[src/rtl/zbt_proc_writer.sv]
// Write-back stage for processed two-pixel words: buffers words in a small FIFO
// and issues pipelined writes to ZBT bank 1 on arbiter grants.
module zbt_proc_writer #(
    parameter int FIFO_LOGSIZE = 3,
    parameter int ADDR_W       = 19,
    parameter int DATA_W       = 36,
    parameter int V_ACTIVE     = 768
) (
    input  logic                    clk,
    input  logic                    reset,
    input  logic                    enable,
    input  logic                    pix_valid,
    input  logic [DATA_W-1:0]       proc_pixs,
    input  logic [ADDR_W-1:0]       proc_addr,
    input  logic                    zbt_grant,
    output logic [ADDR_W-1:0]       zbt_addr,
    output logic                    zbt_we,
    output logic [DATA_W-1:0]       zbt_write_data,
    output logic [FIFO_LOGSIZE:0]   fifo_level,
    output logic                    overflow,
    output logic                    idle
);

    localparam int DEPTH   = 1 << FIFO_LOGSIZE;
    localparam int ENTRY_W = ADDR_W + DATA_W;
    localparam int ROW_W   = 10;
    localparam logic [ROW_W-1:0]        V_ROW      = ROW_W'(V_ACTIVE);
    localparam logic [FIFO_LOGSIZE:0]   FULL_LEVEL = (FIFO_LOGSIZE+1)'(DEPTH);

    typedef enum logic [1:0] {
        S_IDLE  = 2'd0,
        S_RUN   = 2'd1,
        S_FLUSH = 2'd2
    } state_t;

    state_t                    state_q, state_d;
    logic [FIFO_LOGSIZE-1:0]   wr_ptr_q, wr_ptr_d;
    logic [FIFO_LOGSIZE-1:0]   rd_ptr_q, rd_ptr_d;
    logic [FIFO_LOGSIZE:0]     level_q, level_d;
    logic                      overflow_q, overflow_d;
    logic                      idle_q, idle_d;
    logic [ADDR_W-1:0]         addr_q, addr_d;
    logic                      we_q, we_d;
    logic [DATA_W-1:0]         wdata_q, wdata_d;
    logic [1:0]                pipe_vld_q, pipe_vld_d;
    logic [1:0][DATA_W-1:0]    pipe_data_q, pipe_data_d;

    logic [ENTRY_W-1:0]        fifo_mem [DEPTH];
    logic [ENTRY_W-1:0]        head;
    logic                      fifo_empty, fifo_full;
    logic                      pop, push_req, push;

    // Head read is combinational so a grant can pop in the same cycle it is seen.
    assign head       = fifo_mem[rd_ptr_q];
    assign fifo_empty = (level_q == '0);
    assign fifo_full  = (level_q == FULL_LEVEL);

    always_comb begin
        state_d     = state_q;
        wr_ptr_d    = wr_ptr_q;
        rd_ptr_d    = rd_ptr_q;
        level_d     = level_q;
        overflow_d  = overflow_q;
        addr_d      = addr_q;
        we_d        = 1'b0;
        wdata_d     = wdata_q;

        pop      = zbt_grant && !fifo_empty;
        push_req = (state_q == S_RUN) && pix_valid
                   && (proc_addr[ADDR_W-1 -: ROW_W] < V_ROW);
        push     = push_req && (!fifo_full || pop);

        if (push_req && fifo_full && !pop) begin
            overflow_d = 1'b1;
        end

        if (push) begin
            wr_ptr_d = wr_ptr_q + FIFO_LOGSIZE'(1);
        end
        if (pop) begin
            rd_ptr_d = rd_ptr_q + FIFO_LOGSIZE'(1);
            addr_d   = head[ENTRY_W-1 -: ADDR_W];
            we_d     = 1'b1;
        end

        if (push && !pop) begin
            level_d = level_q + (FIFO_LOGSIZE+1)'(1);
        end else if (pop && !push) begin
            level_d = level_q - (FIFO_LOGSIZE+1)'(1);
        end

        // Two stages delay the data so it lands two cycles after its write enable.
        pipe_vld_d     = {pipe_vld_q[0], pop};
        pipe_data_d[0] = head[DATA_W-1:0];
        pipe_data_d[1] = pipe_data_q[0];
        if (pipe_vld_q[1]) begin
            wdata_d = pipe_data_q[1];
        end

        case (state_q)
            S_IDLE: begin
                if (enable) state_d = S_RUN;
            end
            S_RUN: begin
                if (!enable) state_d = S_FLUSH;
            end
            S_FLUSH: begin
                if (enable) begin
                    state_d = S_RUN;
                end else if (fifo_empty && !we_q) begin
                    state_d = S_IDLE;
                end
            end
            default: state_d = S_IDLE;
        endcase

        idle_d = (state_d == S_IDLE);
    end

    always_ff @(posedge clk) begin
        if (reset) begin
            state_q     <= S_IDLE;
            wr_ptr_q    <= '0;
            rd_ptr_q    <= '0;
            level_q     <= '0;
            overflow_q  <= 1'b0;
            idle_q      <= 1'b1;
            addr_q      <= '0;
            we_q        <= 1'b0;
            wdata_q     <= '0;
            pipe_vld_q  <= '0;
            pipe_data_q <= '0;
        end else begin
            state_q     <= state_d;
            wr_ptr_q    <= wr_ptr_d;
            rd_ptr_q    <= rd_ptr_d;
            level_q     <= level_d;
            overflow_q  <= overflow_d;
            idle_q      <= idle_d;
            addr_q      <= addr_d;
            we_q        <= we_d;
            wdata_q     <= wdata_d;
            pipe_vld_q  <= pipe_vld_d;
            pipe_data_q <= pipe_data_d;
        end
    end

    always_ff @(posedge clk) begin
        if (push) begin
            fifo_mem[wr_ptr_q] <= {proc_addr, proc_pixs};
        end
    end

    assign zbt_addr       = addr_q;
    assign zbt_we         = we_q;
    assign zbt_write_data = wdata_q;
    assign fifo_level     = level_q;
    assign overflow       = overflow_q;
    assign idle           = idle_q;

endmodule

[config.mk]
export PLATFORM = asap7
export DESIGN_NAME = zbt_proc_writer
export DESIGN_NICKNAME = d
export VERILOG_FILES = /design/src/rtl/zbt_proc_writer.sv
export SDC_FILE = /design/constraint.sdc
export NUM_CORES = 1
export LEC_CHECK = 0
export BUFFER_PORTS_ARGS = -buffer_cell BUFx2_ASAP7_75t_R
export CAP_MARGIN = 20
export CORE_UTILIZATION = 25
export CORNER = BC
export CTS_CLUSTER_DIAMETER = 40
export DETAILED_ROUTE_END_ITERATION = 10
export GPL_TIMING_DRIVEN = 0
export HOLD_SLACK_MARGIN = 10.0
export MAX_ROUTING_LAYER = M5
export SETUP_SLACK_MARGIN = 30.0
export SYNTH_ARGS = -nofsm -noshare
export SYNTH_HDL_FRONTEND = slang
export SYNTH_SLANG_ARGS = --single-unit
[constraint.sdc]
# times in ps, capacitances in fF
create_clock -name clk -period 220 [get_ports clk]
set_input_delay 22 -clock clk [delete_from_list [all_inputs] [get_ports clk]]
set_output_delay 22 -clock clk [all_outputs]
set_load 5 [all_outputs]
[Word-level counts from Yosys, hierarchy flattened]
Memory sizes are Yosys's and may differ from the RTL's. A register that Yosys moved wholly into a read port is not among the register bits.
Index checks and enable logic that the tools add are counted.
Storage, ports and cells
  flip-flop bits (word level): 144
  RAM bits: 440
  input bits: 60
  output and inout bits: 62
  logic and storage cells: 52
  memories kept: 1
Operators by class
  add/subtract/negate cells: 4
  $lt $le $gt $ge: 1
  equality and inequality tests: 3
  multiplexer cells: 12
  reduce and logical (&&, ||, !) cells: 19
Memories
  fifo_mem: depth 8, width 55, read ports 1, clocked after Yosys merged registers in 1, wr ports 1, RTL line 48  | logic [ENTRY_W-1:0] fifo_mem [DEPTH];
Operator list (count)
  $lt A10 B10 Y1 const B: 1
  $logic_and A1 B1 Y1: 9
  $mux W2: 4
  $mux W4: 2
  $add A3 B1 Y3 const B: 2
  $mux W3: 2
  $pmux W2 S3: 1
  $logic_not A1 Y1: 5
  $add A4 B1 Y4 const B: 1
  $eq A4 B4 Y1 const B: 1
  $logic_not A2 Y1: 2
  $logic_not A4 Y1: 1
  $sub A4 B1 Y4 const B: 1
  $mux W1: 3
  $eq A2 B1 Y1 const B: 1
  $eq A2 B2 Y1 const B: 1
  $reduce_bool A2 Y1: 1
  $logic_or A1 B1 Y1: 1

[Longest topological paths before layout]
Gate-level depths: netlist (run 1).
  depth in word-level cells: 9
  depth in mapped cells: 10
  mapped depth without buffers: 7

[Worst setup path before layout (run 1)]
OpenSTA, ideal clock, no wires.
  path kind: register -> register
  start: register level_q[0], in the netlist fifo_level[0]
  end: register level_q[2], in the netlist fifo_level[2]
  library setup time: 15.1 ps
  arrival time: 242.1 ps
  required time: 204.9 ps
  path slack: -37.2 ps
  stages on the path, launching flop included: 10
  path buffers: 2
  clock period less this slack: 257.2 ps
  cells stage by stage: DFFHQNx1 INVx1 OR5x1 BUFx3 AND3x1 BUFx2 FAx1 AO21x1 OA211x2 AO21x1
Between the ends
  word-level cells in the longest chain between the ends: 8
  elaborated cells between the ends (all ways): 16
  classes of those cells: add/sub: 2; eq/ne: 1; mux: 2; reduce/logical: 11
Ends and longest elaborated chain
  from (decl): RTL line 39  | logic [FIFO_LOGSIZE:0] level_q, level_d;
  from (signal assigned): RTL line 137  | level_q <= level_d;
  branches (longest 8 deep; another with $sub A4 B1 Y4)
Parallel ways; which one is timed is not known. The select of a mux whose other input is x is not followed.
A chain may end at the register's enable or synchronous reset.

[Worst setup path in the final report (run 1)]
  start: register state_q[0]
  end: memory fifo_mem[6][27] (netlist bit)
Between the ends
  word-level cells in the longest chain between the ends: 6
Ends and longest elaborated chain
  from (decl): RTL line 36  | state_t state_q, state_d;
  from (signal assigned): RTL line 134  | state_q <= state_d;
  $eq A2 B1 Y1: RTL line 69  | push_req = (state_q == S_RUN) && pix_valid
  $logic_and A1 B1 Y1: RTL line 69
  $logic_and A1 B1 Y1: RTL line 70  | && (proc_addr[ADDR_W-1 -: ROW_W] < V_ROW);
  $logic_and A1 B1 Y1: RTL line 71  | push = push_req && (!fifo_full || pop);
  $mux W1: RTL line 149  | if (push) begin
  $mux W1 (implied by the code): RTL line 150  | fifo_mem[wr_ptr_q] <= {proc_addr, proc_pixs};
  to (decl): RTL line 48
No other way between the ends.

==> results.md, run 1 <==
* H-Tree Depth at 1
* Design Power at 12.2 mW
* # rows at 140
* CTS tree: built
* Routed Wire Length at 9470 um
* Critical Path RT at 293 ps
* DPL Wire Length at 6660 um
* Core area at 1440 um2
* Total GRT Usage at 8.89%
* Syn Nets at 2870
* Largest net degree at the start of global routing at 27
* PD cells at 27300 nW/um2
* Cell count after synthesis at 2809
* Reg area at 171 um2
* Ys Warns at 1
* Via/cell ratio at 6.89
* Final worst slack at -11.3 ps
* Mapped Area at 363 um2
* Synth Flop Type: DFFHQNx1
* CP max stage cell: DFFHQNx1
* Post-synthesis cell type count at 27
* Leak at 325 nW
* DIE HEIGHT at 40.1 um
* Final worst path period need at 231 ps
* Crit share post-route at 105%
* Failing checks: negative setup slack
* Drt wl/cell at 2.58 um
* Final hold vios at 0
* Setup Skew at 12.1 ps
* Remaining DRCs at 0
* Syn avg cell area at 0.129 um2
* Measured slew at the worst slew-check pin at 74.3 ps
* Worst hold path class: input pin to register
* Area share of the largest cell type after synthesis at 47.1%
* Initial Util at 25.2%
* DR pass1 iterations at 4
* Crit-path max FO at 10
* Global route overflow at 0
* Max Slew Vio Count at 0
* IO Port Bufs at 118
* Critical path launch point type: register
* Area of the multi-input gates at 172 um2
* Worst slew margin at 76.8%
* RSZ-0062 raised after global routing: yes
* CTS sink count at 586
* Status: finished, violations left
* Nets at 3360
* Crit path cell chain: INVx1, AND4x2, BUFx6f, AND4x2, BUFx12f, BUFx12f, NOR2x2, AO21x1
* Die area at 1610 um2
* Layout area overhead at 23.5%
* Fill count at 6483
* Worst VDD drop at 0.0115 V
* Num CTS Buffers at 29
* Max Buffers Root-to-Sink at 3
* # diodes at 0
* RD Place Congestion at 0.602
* Share of layout cells above drive strength 1 at 39.6%
* Critical Path End Type: register
* Vias at 25300
* Area leader, netlist: DFFHQNx1
* Pre-CTS setup slack at -23.2 ps
* Final setup vio count at 274
* Die X at 40.1 um
* Fraction of registers with async set/reset at 0%
* Max-cap check violation count at 0
* #FFs+latches synth at 586
* Boundary Pins at 122
* Vias in the first global route at 22800
* First-pass GRT wire length at 13700 um
* Antenna-violating nets left at 0
* Data arrival, critical path at 305 ps
* Setup CP Type: register to register
* DRT iter0 DRCs at 513
* Top post-synthesis cells by area: DFFHQNx1 47%, NOR2x1 11%, AO21x1 9.4%, OA211x2 8.3%, NAND2x1 7.5%
* Clock latency on the worst-skew pair at 84 ps
* Max stage delay on crit path at 42 ps
* Seq/Total Area, Yosys at 47.1%
* Peak Freq at 4320 MHz
* Root cell of the clock tree: BUFx8
* Clock slew at reported path FFs at 24 ps
[cell families after synthesis]
| group | Yosys count | synth area share (%) |
|---|---|---|
| adders and majority gates | 1 | 0.0563 |
| xor gates and xnor gates | 4 | 0.177 |
| DFF | 586 | 47.1 |
| and+or+nand+nor | 941 | 22.9 |
| buffers and inverters | 544 | 9.58 |
| AOI/OAI and AO/OA | 733 | 20.2 |
[synth_stat cells, types with 2 or more instances]
cell / number
AO32x1: 19
BUFx3: 27
OA21x2: 57
AND5x2: 2
AND3x1: 40
AND2x2: 12
BUFx4f: 11
OR5x1: 2
AO21x1: 389
BUFx12f: 15
BUFx6f: 14
INVx1: 331
NAND2x1: 312
OAI21x1: 5
BUFx2: 146
AND4x1: 6
DFFHQNx1: 586
NOR2x1: 445
AND5x1: 4
XNOR2x2: 3
OR3x1: 116
OA211x2: 258
AOI21x1: 5
[registers in the layout, indices dropped and copies added (netlist names), named ones only]
| signal | flops |
|---|---|
| fifo_level | 4 |
| fifo_mem | 440 |
| idle | 1 |
| overflow | 1 |
| pipe_data_d | 36 |
| pipe_data_q | 36 |
| pipe_vld_q | 2 |
| rd_ptr_q | 3 |
| state_q | 2 |
| wr_ptr_q | 3 |
| zbt_addr | 19 |
| zbt_write_data | 36 |
[metal layers]
layer  vias up  GRT usage, %  wire (um)
M1       10100             -          -
M2       14000          16.4       4020
M3        1084          14.5       4650
M4         138          1.18        625
M5           0         0.918        171
M6           0             -          0
M7           -             -          0
[power by group]
group          internal, mW  switching [mW]
registers              4.91           0.437
logic                  1.83            1.92
clock network          1.65            1.48
[worst max-delay path, delay by kind of cell (launching register included)]
family | cells | cell delay, ps
AND/OR/NAND/NOR | 3 | 69
flip-flops | 1 | 42
AO/OA/AOI/OAI | 1 | 16
buffers and inverters | 4 | 66
[cell usage in the layout, fill, tap and decap left out, drive strengths merged]
master     n
AOI21      5
OR3      116
OA211    258
AND3      40
BUF      716
AND2      12
AND5       6
OR4        1
AND4       6
XOR2       1
DFFHQN   586
XNOR2      3
INV      339
OR2        1
CKINVDC    2
AO21     389
FA         1
OAI21      5
AO32      19
NOR2     445
NAND2    312
OA21      57
OR5        2
[layout make-up]
class / count / area share [%]
multi-input combinational: 1679 / 38.3
sequential: 586 / 38.2
timing repair buffer: 459 / 8.61
buffer: 213 / 6.30
inverter: 331 / 3.25
clock buffer: 44 / 2.78
tap: 351 / 2.28
clock inverter: 10 / 0.316
[stage by stage]
| step | std cells | setup TNS (ps) | cell area, um2 | util, % | hold WS [ps] |
|---|---|---|---|---|---|
| final | 3673 | -1319 | 448 | 31.2 | 14.5 |
| after global routing | 3673 | -2331 | 448 | 31.2 | 12.3 |
| after CTS | 3661 | -1102 | 445 | 31.0 | 11.3 |
| after detailed placement | 3278 | -3887 | 401 | 27.9 | 33.1 |
| after global placement | 3278 | -3895 | 401 | 27.9 | 33.0 |
| after floorplan | 2809 | -8.25 | 382 | - | 25.0 |
[worst paths after layout]
kind,start,end,depth (start not counted),slack (ps)
worst max-delay path,state_q[0],fifo_mem[6][27],8,-11
worst min-delay path,proc_pixs[1],fifo_mem[1][1],6,15
worst max register to register,state_q[0],fifo_mem[6][27],8,-11
worst min register to register,pipe_data_d[51],pipe_data_q[51],1,27
[what timing repair did]
action                                 4_1_cts  5_1_grt
resized for setup                           98       43
hold buffers                               289        0
setup endpoints to repair                  505      507
cloned                                      20        6
pin swaps                                    7        1
setup buffers                               20        6
endpoints found under the hold margin      475        0
No activity file was read; power rests on OpenSTA's default activity.
==> run 2: changes to the inputs <==
- SETUP_SLACK_MARGIN: 30.0 -> 2.0
==> run 2 against run 1 <==
Effect of this change: the run still ends with negative setup slack unresolved; global-route usage is 0.069 points higher; die area stayed put; via count is 0.39% higher; register-to-register slack hardly changed; worst setup slack worse by 0.43 ps; flip-flop and latch count stayed put; critical endpoint is now fifo_mem[4][20].
==> results.md, run 2 (synthesis gave the netlist of run 1 again) <==
* Status: finished, violations left (unchanged)
* Failing checks: negative setup slack (unchanged)
* DRT iter0 DRCs at 546 (was 513)
* Critical path launch point type: register (unchanged)
* H-Tree Depth at 1 (unchanged)
* Area of the multi-input gates at 159 um2 (was 172 um2)
* Global route overflow at 0 (unchanged)
* Num CTS Buffers at 29 (unchanged)
* Crit-path max FO at 12 (was 10)
* Die area at 1610 um2 (unchanged)
* # rows at 140 (unchanged)
* Initial Util at 25.2% (unchanged)
* Max reg flops at 440 (unchanged)
* Largest reg by FF count: fifo_mem (unchanged)
* Share of layout cells above drive strength 1 at 33.0% (was 39.6%)
* Die X at 40.1 um (unchanged)
* Largest net degree at the start of global routing at 29 (was 27)
* Final worst slack at -11.7 ps (was -11.3 ps)
* Crit share post-route at 105% (about the same)
* Setup Skew at 12.0 ps (was 12.1 ps)
* Root cell of the clock tree: BUFx8 (unchanged)
* Worst slew margin at 77.1% (was 76.8%)
* Remaining DRCs at 0 (unchanged)
* Core area at 1440 um2 (unchanged)
* Finished layout cell area at 429 um2 (was 448 um2)
* Peak Freq at 4320 MHz (about the same)
* # placed instances at 3278 (unchanged)
* Critical Path RT at 288 ps (was 293 ps)
* Design Power at 11.9 mW (was 12.2 mW)
* Max Slew Vio Count at 0 (unchanged)
* Setup CP Type: register to register (unchanged)
* DR pass1 iterations at 5 (was 4)
* Fill count at 6516 (was 6483)
* Max-cap check violation count at 0 (unchanged)
* PD cells at 27700 nW/um2 (was 27300 nW/um2)
* RD Place Congestion at 0.617 (was 0.602)
* Final hold vios at 0 (unchanged)
* IO Port Bufs at 118 (unchanged)
* Max Buffers Root-to-Sink at 3 (unchanged)
* # diodes at 0 (unchanged)
* CTS sink count at 586 (unchanged)
* Data arrival, critical path at 300 ps (was 305 ps)
* Post-Layout Cell Count at 3661 (was 3673)
* Layout area overhead at 18.3% (was 23.5%)
* Clock latency on the worst-skew pair at 83 ps (was 84 ps)
* Measured slew at the worst slew-check pin at 73.2 ps (was 74.3 ps)
* Routed Wire Length at 9570 um (was 9470 um)
* RSZ-0062 raised after global routing: yes (unchanged)
* CTS tree: built (unchanged)
* Boundary Pins at 122 (unchanged)
* Worst VDD drop at 0.00984 V (was 0.0115 V)
* Hold slack final at 13.1 ps (was 14.5 ps)
* Antenna-violating nets left at 0 (unchanged)
* Drt wl/cell at 2.61 um (was 2.58 um)
* First-pass GRT wire length at 13800 um (was 13700 um)
* Vias at 25400 (was 25300)
* Via/cell ratio at 6.94 (was 6.89)
* Leak at 296 nW (was 325 nW)
* Critical Path End Type: register (unchanged)
* Post-DP Area at 382 um2 (was 401 um2)
* Most frequent cells in the layout: 583 x DFFHQNx1, 510 x BUFx2, 410 x NOR2x1 (was 582 x DFFHQNx1, 519 x BUFx2, 389 x AO21x1)
* Nets at 3350 (was 3360)
* Total GRT Usage at 8.95% (was 8.89%)
* DPL Wire Length at 6550 um (was 6660 um)
* Clock slew at reported path FFs at 19 ps (was 24 ps)
* Final setup vio count at 193 (was 274)
* Worst hold path class: input pin to register (unchanged)
* DIE HEIGHT at 40.1 um (unchanged)
* Reg area at 171 um2 (about the same)
* Final worst path period need at 232 ps (was 231 ps)
* Vias in the first global route at 23000 (was 22800)
* Commonest non-fill, non-tap cell in the layout: DFFHQNx1 (unchanged)
==> run 2: power by group <==
group	switching (mW)	internal, mW	total (mW)	leakage [nW]
combinational	1.94	1.77	3.71	204
sequential	0.388	4.91	5.30	80.1
clock	1.48	1.40	2.87	11.5
total	3.81	8.07	11.9	296
==> run 2: through the flow <==
| stage | setup slack, ps | utilization (%) | setup TNS (ps) |
|---|---|---|---|
| after floorplan | -8.25 | - | -8.25 |
| after global placement | -20.1 | 26.6 | -5290 |
| after global routing | -12.2 | 29.9 | -1691 |
| after CTS | -9.05 | 29.4 | -855 |
| final | -11.7 | 29.9 | -759 |
| after detailed placement | -21.7 | 26.6 | -5436 |
==> run 2: worst paths after layout <==
kind,from,endpoint,slack (ps),cells after the start
worst min-delay path,proc_addr[0],fifo_mem[6][36],13,6
worst max-delay path,fifo_level[2],fifo_mem[4][20],-12,8
worst max register to register,fifo_level[2],fifo_mem[4][20],-12,8
worst min register to register,pipe_data_d[42],pipe_data_q[42],27,1
==> run 2: worst max-delay path: stages (launching register included) <==
cell	delay (ps)
DFFHQNx2	47
INVx2	8
OR5x1	35
BUFx6f	16
AND5x1	23
BUFx10	21
BUFx12f	24
NOR2x1	8
AO21x1	12
==> run 2: area by class of cell <==
type / count / share of cell area (%)
Timing Repair Buffer: 454 / 8.79
Sequential cell: 586 / 39.8
Clock buffer: 40 / 2.46
Clock inverter: 12 / 0.435
Multi-Input combinational cell: 1679 / 37.1
Inverter: 331 / 3.39
Tap cell: 351 / 2.39
Buffer: 208 / 5.56
==> run 2: routing by layer <==
metal / vias to the layer above / global-route usage (%) / wire [um]
M5: 0 / 1.02 / 174
M1: 10100 / - / -
M6: 0 / - / 0
M7: - / - / 0
M2: 14100 / 16.6 / 3990
M4: 139 / 1.19 / 647
M3: 1101 / 14.5 / 4760
==> run 2: repair_timing <==
item                                    in CTS  in global routing
pin swaps                                    6                  6
resized for setup                          140                104
endpoints found under the setup margin     447                426
hold buffers                               281                  0
setup buffers                               12                 18
cloned                                      17                  8
hold endpoints to repair                   473                  0
==> run 3: changes to the inputs <==
- clock period: 220 -> 276 ps (I/O delays scaled with it)
==> run 3 against run 2 <==
Effect of this change: the flow now finishes without violations; critical path type unchanged; highest routed layer unchanged; global-route usage down 0.23 points; flip-flop and latch count unchanged; final cell count down 0.63%; cell area down 2.5%; critical path depth unchanged; worst setup slack better by 18 ps; total power down 18%; clock skew down 1.1 ps; utilization down 0.74 points; wire length down 3.4%.
==> results.md, run 3 (synthesis gave the netlist of run 1 again) <==
* Die area at 1610 um2 (unchanged)
* Commonest non-fill, non-tap cell in the layout: DFFHQNx1 (unchanged)
* Clock share of power at 26.6% (was 24.2%)
* First-pass GRT wire length at 13500 um (was 13800 um)
* CTS tree: built (unchanged)
* Hold path cells at 6 (unchanged)
* Status: finished, final reports clean (was finished, violations left)
* Core area at 1440 um2 (unchanged)
* # placed instances at 3278 (unchanged)
* Initial Util at 25.2% (unchanged)
* Data arrival, critical path at 339 ps (was 300 ps)
* R2R Path Start: fifo_level[0] (was fifo_level[2])
* Worst R2R End: fifo_mem[5][18] (was fifo_mem[4][20])
* RD Place Congestion at 0.612 (was 0.617)
* Largest net degree at the start of global routing at 27 (was 29)
* Layout area overhead at 15.3% (was 18.3%)
* Wire length on M3 at 4580 um (was 4760 um)
* Final TNS setup at 0 ps (was -759 ps)
* Vias at 25100 (was 25400)
* Worst VDD drop at 0.00912 V (was 0.00984 V)
* IO Port Bufs at 118 (unchanged)
* Measured slew at the worst slew-check pin at 74.9 ps (was 73.2 ps)
* DR pass1 iterations at 4 (was 5)
* R2R cell count at 8 (unchanged)
* Wire length on M2 at 3930 um (was 3990 um)
* Max stage delay on crit path at 57 ps (was 47 ps)
* Critical Path RT at 346 ps (was 288 ps)
* Delay-heaviest family, CP: buffers and inverters (unchanged)
* Nets at 3324 (was 3350)
* Peak Freq at 3710 MHz (was 4320 MHz)
* Crit share post-route at 97.6% (was 105%)
* Max reg flops at 440 (unchanged)
* PD cells at 23200 nW/um2 (was 27700 nW/um2)
* CTS resizes at 0 (was 140)
* Crit-path max FO at 10 (was 12)
* Setup CP Type: register to register (unchanged)
* Combinational share of power at 29.8% (was 31.2%)
* Routed Wire Length at 9250 um (was 9570 um)
* DPL Wire Length at 6540 um (was 6550 um)
* Final hold vios at 0 (unchanged)
* Hold path start: proc_addr[1] (was proc_addr[0])
* Final worst path period need at 269 ps (was 232 ps)
* Switch Pwr at 3.03 mW (was 3.81 mW)
* Largest reg by FF count: fifo_mem (unchanged)
* Root cell of the clock tree: BUFx8 (unchanged)
* Final setup vio count at 0 (was 193)
* Most frequent cells in the layout: 586 x DFFHQNx1, 569 x BUFx2, 445 x NOR2x1 (was 583 x DFFHQNx1, 510 x BUFx2, 410 x NOR2x1)
* Crit path cell chain: INVx1, OR5x1, BUFx3, AND5x1, BUFx3, BUFx2, AO21x1, BUFx2 (was INVx2, OR5x1, BUFx6f, AND5x1, BUFx10, BUFx12f, NOR2x1, AO21x1)
* # diodes at 0 (unchanged)
* FF-to-FF setup slack at 7 ps (was -12 ps)
* Global route overflow at 0 (unchanged)
* CTS sink count at 586 (unchanged)
* Max Buffers Root-to-Sink at 3 (unchanged)
* Crit path buf inv count at 5 (was 4)
* Int Pwr at 6.66 mW (was 8.07 mW)
* Share of layout cells above drive strength 1 at 31.2% (was 33.0%)
* Critical Path End Type: register (unchanged)
* Worst slew margin at 76.6% (was 77.1%)
* Worst hold path class: input pin to register (unchanged)
* Leak at 279 nW (was 296 nW)
* Final core utilization at 29.1% (was 29.9%)
* Post-Layout Cell Count at 3638 (was 3661)
* Max-cap check violation count at 0 (unchanged)
* Vias in the first global route at 22800 (was 23000)
* Remaining DRCs at 0 (unchanged)
* Num CTS Buffers at 30 (was 29)
* DRT iter0 DRCs at 540 (was 546)
* Via/cell ratio at 6.89 (was 6.94)
* Sw frac at 31.3% (was 32.1%)
* Max Slew Vio Count at 0 (unchanged)
* Boundary Pins at 122 (unchanged)
* RSZ-0062 raised after global routing: no (was yes)
* Setup Skew at 10.8 ps (was 12.0 ps)
* Detailed-routed wire length on M4 at 590 um (was 647 um)
* Pre-CTS setup slack at 24.6 ps (was -21.7 ps)
* H-Tree Depth at 1 (unchanged)
* Clock slew at reported path FFs at 18 ps (was 19 ps)
* Die X at 40.1 um (unchanged)
* Antenna-violating nets left at 0 (unchanged)
* Clock latency on the worst-skew pair at 82 ps (was 83 ps)
* Flop pwr share at 43.6% (was 44.6%)
* Total GRT Usage at 8.72% (was 8.95%)
* Final worst slack at 6.64 ps (was -11.7 ps)
* DIE HEIGHT at 40.1 um (unchanged)
* Setup bufs post-CTS at 0 (was 12)
* Endpoint, Worst Hold: fifo_mem[5][37] (was fifo_mem[6][36])
* # rows at 140 (unchanged)
* Drt wl/cell at 2.54 um (was 2.61 um)
* CP max stage cell: DFFHQNx1 (was DFFHQNx2)
* Critical path launch point type: register (unchanged)
-- run 3: tightest hold or removal path: stages --
cell    delay [ps]
BUFx2           11
BUFx2           12
BUFx2           13
BUFx2           12
BUFx2           18
AO21x1          17
-- run 3: area by class of cell --
cell class              count  area [um2]
plain buffers             213        20.3
flip-flops and latches    586         171
clock inverters            10        1.57
fillers                  6550        1020
inverters                 331        14.5
well taps                 351        10.2
multi-input cells        1679         157
repair buffers            422        30.8
clock buffers              46        13.1
-- run 3: layer usage --
| layer | GRT usage (%) | share of wire, % |
|---|---|---|
| M2 | 16.2 | 42 |
| M3 | 14.2 | 50 |
| M4 | 1.01 | 6.4 |
| M5 | 0.906 | 1.6 |
| M6 | - | 0 |
| M7 | - | 0 |
-- run 3: power by group through the flow --
| stage | registers [mW] | clock network [mW] | logic, mW |
|---|---|---|---|
| after detailed placement | 4.34 | 0 | 2.78 |
| after CTS | 4.23 | 2.60 | 2.89 |
| after global placement | 4.34 | 0 | 2.78 |
| after global routing | 4.24 | 2.69 | 3.01 |
| after floorplan | 4.29 | 0 | 2.26 |
| final | 4.22 | 2.58 | 2.89 |
-- run 3: how the worst max path moves through the flow --
stage,start,to,slack (ps),cells after the start
finish,fifo_level[0],fifo_mem[5][18],7,8
global placement,fifo_level[0],fifo_mem[5][21],25,7
detailed placement,fifo_level[0],fifo_level[2],25,9
floorplan,fifo_level[0],fifo_level[2],19,9
CTS,fifo_level[0],fifo_mem[5][28],13,9
global route,fifo_level[0],fifo_mem[5][16],3,8
-- run 3: per-stage QoR --
step                hold slack (ps)  total power [mW]  cell area [um2]
finish                         15.6              9.69              418
global route                   12.4              9.93              418
CTS                            10.1              9.72              418
detailed placement             33.1              7.13              382
global placement               33.2              7.12              382
floorplan                      31.2              6.56              363
-- run 3: what timing repair did --
action | CTS | global route
hold endpoints to repair | 471 | 0
setup endpoints to repair | 0 | 0
hold buffers | 304 | 0
